`src/rtl/run_ctrl_pkg.sv`:
```
//------------------------------------------------------------------------------
// Module  : run_ctrl_pkg
// Brief   : Shared state encoding and constants for the CPU run/step controller.
//           The LED/SSD select muxes decode state_o through these definitions.
// Revision: 1.0 - initial release
//------------------------------------------------------------------------------
`default_nettype none

package run_ctrl_pkg;

  // Width of the burst length input and the remaining-cycles counter
  localparam int BURST_W = 8;

  // Encoded controller states as presented on state_o
  localparam logic [2:0] ST_IDLE  = 3'd0;
  localparam logic [2:0] ST_STEP  = 3'd1;
  localparam logic [2:0] ST_BURST = 3'd2;
  localparam logic [2:0] ST_RUN   = 3'd3;
  localparam logic [2:0] ST_BREAK = 3'd4;

  typedef enum logic [2:0] {
    IDLE  = ST_IDLE,
    STEP  = ST_STEP,
    BURST = ST_BURST,
    RUN   = ST_RUN,
    BREAK = ST_BREAK
  } run_state_t;

endpackage

`default_nettype wire

```
`src/rtl/btn_debounce.sv`:
```
//------------------------------------------------------------------------------
// Module  : btn_debounce
// Brief   : Push-button front end: 2-FF synchroniser, stability counter and
//           rising-edge detector producing a single-cycle press pulse.
// Revision: 1.0 - initial release
//------------------------------------------------------------------------------
`default_nettype none

module btn_debounce #(
  parameter int DEBOUNCE_CYCLES = 1_000_000
) (
  input  logic clk,
  input  logic rst,
  input  logic btn_raw,
  output logic press_pulse
);

  // Counter wide enough to reach DEBOUNCE_CYCLES-1 (at least one bit)
  localparam int CW = (DEBOUNCE_CYCLES > 1) ? $clog2(DEBOUNCE_CYCLES + 1) : 1;

  logic          sync1;
  logic          sync2;
  logic [CW-1:0] stable_cnt;
  logic          level;
  logic          level_d;

  // Bring the asynchronous button into the clk domain
  always_ff @(posedge clk) begin
    if (rst) begin
      sync1 <= 1'b0;
      sync2 <= 1'b0;
    end else begin
      sync1 <= btn_raw;
      sync2 <= sync1;
    end
  end

  // Accept a new level only after DEBOUNCE_CYCLES consecutive differing samples;
  // any sample that agrees with the accepted level restarts the count.
  always_ff @(posedge clk) begin
    if (rst) begin
      stable_cnt <= '0;
      level      <= 1'b0;
    end else if (sync2 != level) begin
      if (stable_cnt == CW'(DEBOUNCE_CYCLES - 1)) begin
        level      <= sync2;
        stable_cnt <= '0;
      end else begin
        stable_cnt <= stable_cnt + 1'b1;
      end
    end else begin
      stable_cnt <= '0;
    end
  end

  // Registered rising-edge detect: one pulse per accepted press, none on release
  always_ff @(posedge clk) begin
    if (rst) begin
      level_d     <= 1'b0;
      press_pulse <= 1'b0;
    end else begin
      level_d     <= level;
      press_pulse <= level & ~level_d;
    end
  end

endmodule

`default_nettype wire

```
`src/rtl/cpu_run_ctrl.sv`:
```
//------------------------------------------------------------------------------
// Module  : cpu_run_ctrl
// Brief   : Run/step/burst/breakpoint controller generating the DataPath
//           clock-enable from two debounced push-buttons.
// Revision: 1.0 - initial release
//------------------------------------------------------------------------------
`default_nettype none

module cpu_run_ctrl
  import run_ctrl_pkg::*;
#(
  parameter int DEBOUNCE_CYCLES = 1_000_000,
  parameter int PC_W            = 32,
  parameter int CNT_W           = 16
) (
  input  logic               clk,
  input  logic               rst,
  input  logic               btn_step,
  input  logic               btn_run,
  input  logic [BURST_W-1:0] burst_len,
  input  logic               bp_en,
  input  logic [PC_W-1:0]    bp_addr,
  input  logic [PC_W-1:0]    pc,
  output logic               cpu_en,
  output logic               halted,
  output logic               bp_hit,
  output logic [2:0]         state_o,
  output logic [CNT_W-1:0]   cycle_count
);

  run_state_t         state;
  logic [BURST_W-1:0] remaining;
  logic               skip;
  logic               step_p;
  logic               run_p;
  logic               bp_match;
  logic               from_break;

  btn_debounce #(.DEBOUNCE_CYCLES(DEBOUNCE_CYCLES)) u_step_db (
    .clk         (clk),
    .rst         (rst),
    .btn_raw     (btn_step),
    .press_pulse (step_p)
  );

  btn_debounce #(.DEBOUNCE_CYCLES(DEBOUNCE_CYCLES)) u_run_db (
    .clk         (clk),
    .rst         (rst),
    .btn_raw     (btn_run),
    .press_pulse (run_p)
  );

  // Breakpoint compare, only live while free-running or bursting; skip lets a
  // resume step over the address it stopped on
  always_comb begin
    bp_match = bp_en && (pc == bp_addr) && !skip && ((state == RUN) || (state == BURST));
  end

  // Clock-enable: a breakpoint hit or a burst abort holds the DataPath in the same cycle
  always_comb begin
    cpu_en = 1'b0;
    if (!rst) begin
      case (state)
        STEP:    cpu_en = 1'b1;
        BURST:   cpu_en = !run_p && !bp_match;
        RUN:     cpu_en = !bp_match;
        default: cpu_en = 1'b0;
      endcase
    end
  end

  // Status decode; reset forces the halted view while the state register catches up
  always_comb begin
    halted     = rst || (state == IDLE) || (state == BREAK);
    bp_hit     = !rst && (state == BREAK);
    state_o    = state;
    from_break = (state == BREAK);
  end

  // Controller FSM with burst counter, breakpoint skip flag and cycle counter
  always_ff @(posedge clk) begin
    if (rst) begin
      state       <= IDLE;
      remaining   <= '0;
      skip        <= 1'b0;
      cycle_count <= '0;
    end else begin
      if (cpu_en && (cycle_count != {CNT_W{1'b1}})) begin
        cycle_count <= cycle_count + 1'b1;
      end
      if (cpu_en) begin
        skip <= 1'b0;
      end

      case (state)
        IDLE, BREAK: begin
          // run wins when both buttons pulse together
          if (run_p) begin
            state <= RUN;
            skip  <= from_break;
          end else if (step_p) begin
            if (burst_len <= BURST_W'(1)) begin
              state <= STEP;
            end else begin
              state     <= BURST;
              remaining <= burst_len;
            end
            skip <= from_break;
          end
        end

        STEP: begin
          state <= IDLE;
        end

        BURST: begin
          if (run_p) begin
            state     <= IDLE;
            remaining <= '0;
          end else if (bp_match) begin
            state     <= BREAK;
            remaining <= '0;
          end else if (remaining == BURST_W'(1)) begin
            state     <= IDLE;
            remaining <= '0;
          end else begin
            remaining <= remaining - 1'b1;
          end
        end

        RUN: begin
          if (run_p) begin
            state <= IDLE;
          end else if (bp_match) begin
            state     <= BREAK;
            remaining <= '0;
          end
        end

        default: begin
          state <= IDLE;
        end
      endcase
    end
  end

endmodule

`default_nettype wire
```
`config.mk`:
```
export PLATFORM = ihp-sg13g2
export DESIGN_NAME = cpu_run_ctrl
export DESIGN_NICKNAME = d
export VERILOG_FILES = /design/src/rtl/run_ctrl_pkg.sv /design/src/rtl/btn_debounce.sv /design/src/rtl/cpu_run_ctrl.sv
export SDC_FILE = /design/constraint.sdc
export NUM_CORES = 1
export LEC_CHECK = 0
export BUFFER_PORTS_ARGS = -buffer_cell sg13g2_buf_2
export CAP_MARGIN = 25
export CELL_PAD_IN_SITES_DETAIL_PLACEMENT = 1
export CELL_PAD_IN_SITES_GLOBAL_PLACEMENT = 2
export CORE_MARGIN = 20
export CORE_UTILIZATION = 33
export CTS_CLUSTER_SIZE = 4
export DETAILED_ROUTE_END_ITERATION = 16
export PLACE_DENSITY = 0.91
export SYNTH_ARGS = -nofsm -noshare
export SYNTH_HDL_FRONTEND = slang
export SYNTH_SLANG_ARGS = --single-unit
```
`constraint.sdc`:
```
create_clock -name clk -period 1.7 [get_ports clk]
set_clock_uncertainty 0.05 [all_clocks]
set_input_delay 0.085 -clock clk [delete_from_list [all_inputs] [get_ports clk]]
set_output_delay 0.085 -clock clk [all_outputs]
set_load 0.01 [all_outputs]
```
# Yosys cells after proc, flatten, opt, wreduce, memory -nomap -nowiden
# Cells that the tools add are included.
# op_classes
shift	0
bitwise	6
mul	0
reduce_logical	22
addsub	4
n_eq_ne	19
n_lt_le_gt_ge	1
n_div	0
muxes	24
# op_table
op	n
8-bit two-way mux	8
20-bit by 1-bit adder with 20-bit output (second input constant)	2
20-bit equality test (second input constant)	2
32-bit equality test	1
8-bit one-hot mux with 3 select lines	1
3-bit two-way mux	7
16-bit by 1-bit adder with 16-bit output (second input constant)	1
16-bit != test (second input constant)	1
3-bit one-hot mux with 3 select lines	1
8-bit by 1-bit equality test with 1-bit output (second input constant)	1
8-bit by 1-bit less-or-equal comparator with 1-bit output (second input constant)	1
2-bit != test (second input constant)	4
8-bit by 1-bit subtractor with 8-bit output (second input constant)	1
3-bit by 2-bit equality test with 1-bit output (second input constant)	2
1-bit logical AND	6
6-bit AND reduction	1
3-bit OR reduction	2
1-bit two-way mux	5
1-bit zero test	4
4-bit by 2-bit != test with 1-bit output (second input constant)	1
1-bit NOT	4
2-bit AND reduction	2
3-bit by 1-bit equality test with 1-bit output (second input constant)	1
3-bit equality test (second input constant)	1
12 further kinds	16
# word_totals
inputBits	77
latchBits	0
mem_bits_rw	0
output_inout_bits	22
memories	0
rom_bits	0
ff_bits	78

# Depth between registers and ports, before layout
# Gate-level depths: netlist of the first run.
# logic_depth
depth_word	12
ltp_mapped	9
mapped_depth_nobuf	7

# Modules after synthesis
# From an unflattened synthesis of the first run, not the netlist that was laid out.
# hier_totals
hier_cells	497
hier_area_um2	8193.5
# modules_own_cells
mod	cells_each	area_each_um2	seq_area_each_um2	instances
btn_debounce	110	2117.4	1224.7	2
cpu_run_ctrl	277	3958.7	1371.7	1

# Least setup slack after synthesis of the first run
# Ideal clock, no wire load.
# synth_path
path_type	flip-flop to flip-flop
from	register u_run_db.stable_cnt[0]
to	register u_run_db.stable_cnt[18]
setup_time_ps	125
arrival_ps	1482
setup_slack_ps	44
n_path_buf	0
stages_incl_launch_ff	8
period_less_slack_ps	1656
cell_sequence	dfrbpq_1 -> nand4_1 -> nor4_2 -> nand4_1 -> nor4_2 -> nand3_1 -> or3_1 -> a21oi_2
# synth_via
elab_chain_cells	2
elab_cells_between_ends	3
classes_between	1 x add/sub; 1 x eq/ne; 1 x reduce/logical
# synth_rtl
element	line	rtl
from (decl)	btn_debounce.sv:23	logic [CW-1:0] stable_cnt;
from (signal assigned)	btn_debounce.sv:49	stable_cnt <= stable_cnt + 1'b1;
parallel branches: the longest is 2 deep, another holds 20-bit by 1-bit adder with 20-bit output	--	
# Several ways; the timed one is not identified.
# A chain may end at the register's enable or synchronous reset.

# Final worst setup path of the first run
# layout_path
from	register u_step_db.stable_cnt[0]
to	register u_step_db.stable_cnt[18]
# layout_via
elab_chain_cells	2
elab_cells_between_ends	3
classes_between	1 x add/sub; 1 x eq/ne; 1 x reduce/logical
# layout_rtl
element	line
from (decl)	btn_debounce.sv:23
from (signal assigned)	btn_debounce.sv:49
parallel branches: the longest is 2 deep, another holds 20-bit by 1-bit adder with 20-bit output	--
# Several ways; the timed one is not identified.

==> results of run 1 <==
## sequential cells by signal, summed over array words and instances (netlist names)
register               flops
u_step_db.level_d          1
u_step_db.stable_cnt      20
u_run_db.level_d           1
u_step_db.level            1
u_run_db.sync2             1
u_run_db.level             1
u_run_db.sync1             1
u_run_db.press_pulse       1
remaining                  8
skip                       1
u_run_db.stable_cnt       20
u_step_db.sync1            1
state_o                    3
u_step_db.press_pulse      1
cycle_count               16
u_step_db.sync2            1
## kinds of logic after synthesis
group	synth area share (%)
buffers and inverters	3.676
AOI/OAI and AO/OA	5.483
DFF	48.99
xor gates and xnor gates	13.77
and+or+nand+nor	26.12
other	0.09305
muxes	1.861
## routing by layer
layer	track usage [%]	vias up	wire length, µm	part of all wire (%)
Metal1	-	2027	-	-
Metal5	0	-	0	0
Metal3	9.051	62	7287	43
Metal4	0.02398	0	434	2.6
Metal2	15.93	1646	9095	54
## what timing repair did
| action | CTS | global route |
|---|---|---|
| hold endpoints to repair | 12 | 0 |
| pin swaps | 0 | 5 |
| setup buffers | 1 | 4 |
| setup endpoints to repair | 2 | 16 |
| gates resized for setup | 1 | 2 |
| hold buffers | 10 | 0 |
## worst min-delay path by stage
stage	startpoint	end	slack (ns)	cells after the start
floorplan	btn_run	u_run_db.sync1	0.13	1
global placement	u_run_db.level_d	u_run_db.press_pulse	0.17	1
detailed placement	u_step_db.level_d	u_step_db.press_pulse	0.17	1
CTS	burst_len[5]	remaining[5]	0.006	3
global route	burst_len[5]	remaining[5]	0.02	3
finish	burst_len[5]	remaining[5]	0.007	3
## synth_stat cells, types with 13 or more instances
cell type,n,area (µm²)
sg13g2_dfrbpq_1,78,3821
sg13g2_nor2_1,69,500.8
sg13g2_xor2_1,45,653.2
sg13g2_inv_1,30,163.3
sg13g2_xnor2_1,29,420.9
sg13g2_nand2_1,27,196.0
sg13g2_nor4_1,20,217.7
sg13g2_nand3_1,18,163.3
sg13g2_nor2b_1,18,163.3
sg13g2_buf_1,17,123.4
sg13g2_nor3_1,17,154.2
sg13g2_nand4_1,16,174.2
sg13g2_a22oi_1,14,151.9
sg13g2_a21oi_1,13,117.9
sg13g2_o21ai_1,13,117.9
## layout make-up
cell class / count / area share, %
timing repair buffer: 140 / 12.54
clock inverter: 2 / 0.1055
multi-input combinational: 348 / 35.99
tie: 78 / 5.486
sequential: 78 / 37.03
clock buffer: 17 / 7.262
inverter: 30 / 1.583
## cell usage in the layout, fill, tap and decap left out, types with 10 or more instances in the layout
cell / n
sg13g2_buf_2: 99
sg13g2_dfrbpq_1: 78
sg13g2_tiehi: 78
sg13g2_nor2_1: 69
sg13g2_xor2_1: 45
sg13g2_inv_1: 32
sg13g2_buf_1: 30
sg13g2_xnor2_1: 29
sg13g2_nand2_1: 27
sg13g2_nor4_1: 18
sg13g2_nand3_1: 18
sg13g2_nor2b_1: 18
sg13g2_nor3_1: 16
sg13g2_nand4_1: 16
sg13g2_buf_16: 16
sg13g2_a22oi_1: 14
sg13g2_a21oi_1: 13
sg13g2_o21ai_1: 13
sg13g2_dlygate4sd3_1: 10
## worst max-delay path, cell delays in order, from the launching register on
cell and delay (ns):
sg13g2_dfrbpq_1 0.23, sg13g2_and4_1 0.18, sg13g2_nand4_1 0.10, sg13g2_buf_2 0.11
sg13g2_nor4_2 0.14, sg13g2_and4_1 0.19, sg13g2_nand3_1 0.09, sg13g2_buf_4 0.10
sg13g2_or3_1 0.14, sg13g2_a21oi_1 0.09
## where the power goes
part | total [µW] | switching, µW | internal [µW]
clock network | 1990 | 582 | 1410
logic | 179 | 84.6 | 94.0
registers | 2490 | 1.70 | 2490
total | 4660 | 668 | 3990
## stage by stage
stage | cells | power (µW) | worst slack (ns) | utilization, %
after floorplan | 551 | 2592 | 0.04352 | -
after global placement | 659 | 2669 | -0.08952 | 41.29
after detailed placement | 659 | 2675 | -0.08076 | 41.29
after CTS | 689 | 4704 | 0.03062 | 45.49
after global routing | 693 | 4780 | 0.005263 | 45.71
final | 693 | 4663 | 0.1481 | 45.71
==> run metrics, run 1 <==
status=finished, violations left; failing checks=max-fanout violations; first-pass GRT wire length=26230 µm; die area=37540 µm²; Max-cap violations=0; finished layout cell area=10320 µm²; Seq. cell area=3821 µm²; Layout Area Growth over Synthesis=32.29%; max-fanout violation count=1; tap cell count=0; residual overflow from global routing=0; post-synthesis cell area=7800 µm²; mean instance size in the synthesized netlist=16.46 µm²; register-to-register setup slack=0.15 ns; antenna violations before repair=0; final WL=16820 µm; sequential fraction of the synthesis area=48.99%; core region area=22570 µm²; Layout fillers=1565; Crit Reg-Reg Startpoint=u_step_db.stable_cnt[0]; highest fanout seen on the critical path=5; number of global-route vias before repair=4029; Avg Vias per Cell=5.390; Setup violations, final=0; number of standard cells after synthesis=474; Clk Tree Root Cell=sg13g2_buf_8; Die Y=193.7 µm; count of standard-cell rows=39; Skew-Pair Late Insertion Delay=0.29 ns; kind of path behind the tightest hold check=in -> reg; worst r2r dst=u_step_db.stable_cnt[18]; Yosys warning total=1; nature of the critical path startpoint=register; unique cell type count in the Yosys netlist=26; accumulated negative setup slack=0 ns; most used flip-flop cell after synthesis=sg13g2_dfrbpq_1; capturing element type of the critical path=register; boundary pin count=99; Num CTS Buffers=17; aggregate global-route resource usage=6.058%; post-synthesis register bit count=78; clock tree from TritonCTS=built; standby leakage power=0.7548 µW; initial DRC count=168; actual transition at the worst max-transition pin=0.3642 ns; number of hold violations in the final report=0; average routed wire per standard cell=24.27 µm; count of antenna-violating nets left after detailed routing=0; Clk pin slew, worst setup/hold paths=0.03 ns; maximum number of buffers from clock root to sink=2; Pwr Density=451.9 nW/µm²; WP data required=1.81 ns; Arr. time, crit path=1.66 ns; unrepaired setup endpoints after global routing=false; TritonCTS sink count=78; r2r worst-path depth=9; chip width=193.7 µm; share of the clock period used by the worst path after layout=91.29%; final hold slack=0.006750 ns; RePlAce Congestion=0.4860; PortBufs=98; area of the multi-input gates=3714 µm²; critical path launch point=u_step_db.stable_cnt[0]; pin count of the biggest net entering global routing=17; maximum level of the CTS H-tree=4; # nets final=770; routed via count=3735; startpoint-to-endpoint class of the critical path=reg -> reg; detailed-route DRC error count=0; Max Freq=0.6444 GHz; share of cells above drive strength 1=18.04%; minimum period implied by the final worst setup slack=1.552 ns; Critical Path End=u_step_db.stable_cnt[18]; initial standard-cell utilization of the core=34.56%; number of iterations in the first detailed-routing pass=4; Slew Viols, Final=0; worst slew margin relative to its limit=85.47%; highest ir drop seen on vdd=5.896 mV; Final HPWL DP=13810 µm; DP Area=9321 µm²; Antenna Cells=0
(Power assumes the default switching activity.)
==> run 2, diff against run 1 <==
CAP_MARGIN = 10   (was 25)
PLACE_DENSITY = 0.9   (was 0.91)
SYNTH_HIERARCHICAL = 1   (was not set)
==> run metrics, run 2 <==
TritonCTS sink count=78; Final HPWL DP=14240 µm; share of Yosys cell area claimed by the top area cell type=46.64%; Slew Viols, Final=0; boundary pin count=99; WP data required=1.82 ns; antenna violations before repair=0; share of cells above drive strength 1=19.12%; post-route total power=4677 µW; unique cell type count in the Yosys netlist=35; Num CTS Buffers=17; most used flip-flop cell after synthesis=sg13g2_dfrbpq_1; kind of path behind the tightest hold check=in -> reg; Antenna Cells=0; accumulated negative setup slack=0 ns; biggest regs=u_run_db/stable_cnt (20), u_step_db/stable_cnt (20), cycle_count (16); Area contributors post-synth=sg13g2_dfrbpq_1 47%, sg13g2_xnor2_1 10%, sg13g2_nor2_1 4.9%; Max Freq=0.6458 GHz; post-placement cell count=679; number of global-route vias before repair=4358; area of the multi-input gates=4028 µm²; die area=39040 µm²; postcts setup bufs=0; maximum level of the CTS H-tree=4; core region area=23730 µm²; worst slew margin relative to its limit=83.09%; worst r2r dst=cycle_count[1]; Skew-Pair Late Insertion Delay=0.30 ns; critical path launch point=cycle_count[1]; # nets final=783; post-route worst setup slack=0.1516 ns; PortBufs=98; most common cell in the synthesized netlist=sg13g2_dfrbpq_1; r2r worst-path depth=8; status=finished, violations left; capturing element type of the critical path=register; first-pass GRT wire length=27470 µm; Max-cap violations=0; max-fanout violation count=1; Pwr Density=445.1 nW/µm²; Layout Area Growth over Synthesis=28.23%; post-synthesis register bit count=78; highest fanout seen on the critical path=7; share of the clock period used by the worst path after layout=91.09%; maximum number of buffers from clock root to sink=2; startpoint of the worst hold path=burst_len[5]; RePlAce Congestion=0.6069; failing checks=max-fanout violations; most frequent standard cell in the layout excluding fill and tap cells=sg13g2_buf_2; finished layout cell area=10510 µm²; Arr. time, crit path=1.66 ns; tap cell count=0; sequential fraction of the synthesis area=46.64%; DP Area=9616 µm²; Yosys warning total=5; count of standard-cell rows=40; post-synthesis cell area=8194 µm²; highest ir drop seen on vdd=8.536 mV; Layout fillers=1678; unrepaired setup endpoints after global routing=false; aggregate global-route resource usage=5.997%; Worst Setup Slack post-DPL=0.03877 ns; endpoint of the worst hold path=remaining[5]; Clk pin slew, worst setup/hold paths=0.03 ns; register-to-register setup slack=0.15 ns; count of antenna-violating nets left after detailed routing=0; Setup violations, final=0; detailed-route DRC error count=0; Post-Layout Cell Count=706; Avg Vias per Cell=5.667; chip width=197.6 µm; post-cts gate resize count=0; post-synth top area cell=sg13g2_dfrbpq_1; leading cell types in the layout, fill and taps excluded=99 x sg13g2_buf_2, 78 x sg13g2_dfrbpq_1, 78 x sg13g2_tiehi, 57 x sg13g2_xnor2_1, 55 x sg13g2_nor2_1; nature of the critical path startpoint=register; minimum period implied by the final worst setup slack=1.548 ns; Die Y=197.6 µm; number of hold buffers added after cts=8; pin count of the biggest net entering global routing=17; cell depth of the worst hold path=3; Clk Tree Root Cell=sg13g2_buf_8; clock tree from TritonCTS=built; Seq. cell area=3821 µm²; initial standard-cell utilization of the core=34.53%; number of hold violations in the final report=0; actual transition at the worst max-transition pin=0.4241 ns; mean instance size in the synthesized netlist=16.49 µm²; number of standard cells after synthesis=497; Crit Reg-Reg Startpoint=cycle_count[1]; final WL=17350 µm; average routed wire per standard cell=24.58 µm; standby leakage power=0.8108 µW; number of iterations in the first detailed-routing pass=4; startpoint-to-endpoint class of the critical path=reg -> reg; Commonest cells post-synth=78 x sg13g2_dfrbpq_1, 57 x sg13g2_xnor2_1, 55 x sg13g2_nor2_1; residual overflow from global routing=0; initial DRC count=177; routed via count=4001
==> run 2: worst max-delay path by stage <==
stage / slack (ns) / cells after the start / endpoint
after detailed placement: 0.04 / 9 / cycle_count[1]
after floorplan: 0.22 / 8 / cycle_count[6]
after global placement: 0.06 / 9 / cycle_count[2]
after global routing: 0.03 / 7 / cycle_count[10]
final: 0.15 / 8 / cycle_count[1]
after CTS: 0.14 / 8 / cycle_count[2]
==> run 2: final cells by class <==
type                       count  share of cell area (%)
tie                           78                   5.388
clock inverter                 2                  0.1036
sequential                    78                   36.37
multi-input combinational    377                   38.34
clock buffer                  17                   7.132
inverter                      25                   1.295
timing repair buffer         129                   11.38
==> run 2: through the flow <==
stage	util, %	hold WS [ns]
global placement	40.52	0.1688
finish	44.27	0.01298
detailed placement	40.52	0.1733
CTS	44.27	0.001669
floorplan	-	0.08772
global route	44.27	0.04053
==> run 2: worst max-delay path, stage by stage, from the launching register on <==
cell and delay (ns):
sg13g2_dfrbpq_1 0.22, sg13g2_and4_2 0.21, sg13g2_and3_2 0.19, sg13g2_nand4_1 0.17, sg13g2_nor2_2 0.16, sg13g2_nor3_2 0.10, sg13g2_buf_4 0.13, sg13g2_a21o_1 0.12
sg13g2_a21oi_1 0.06
==> run 2: cell families (layout without fill, tap and decap cells) <==
family | after synthesis | count (layout) | synth area share [%]
AOI/OAI and AO/OA | 61 | 61 | 7.747
muxes | 2 | 2 | 0.4429
other | 3 | 78 | 0.2657
buffers and inverters | 39 | 173 | 3.942
DFF | 78 | 78 | 46.64
xor gates and xnor gates | 79 | 79 | 14.00
and+or+nand+nor | 235 | 235 | 26.97
==> run 2: per-layer routing <==
metal   wire, µm  track usage, %
Metal5         0               0
Metal4       201         0.03413
Metal3      7954           9.723
Metal2      9195           14.79
==> run 2: report_power, final <==
group	internal [µW]	switching (µW)	total [µW]
registers	2490	2.09	2490
clock network	1410	586	2000
logic	94.3	93.3	188
total	3990	681	4680
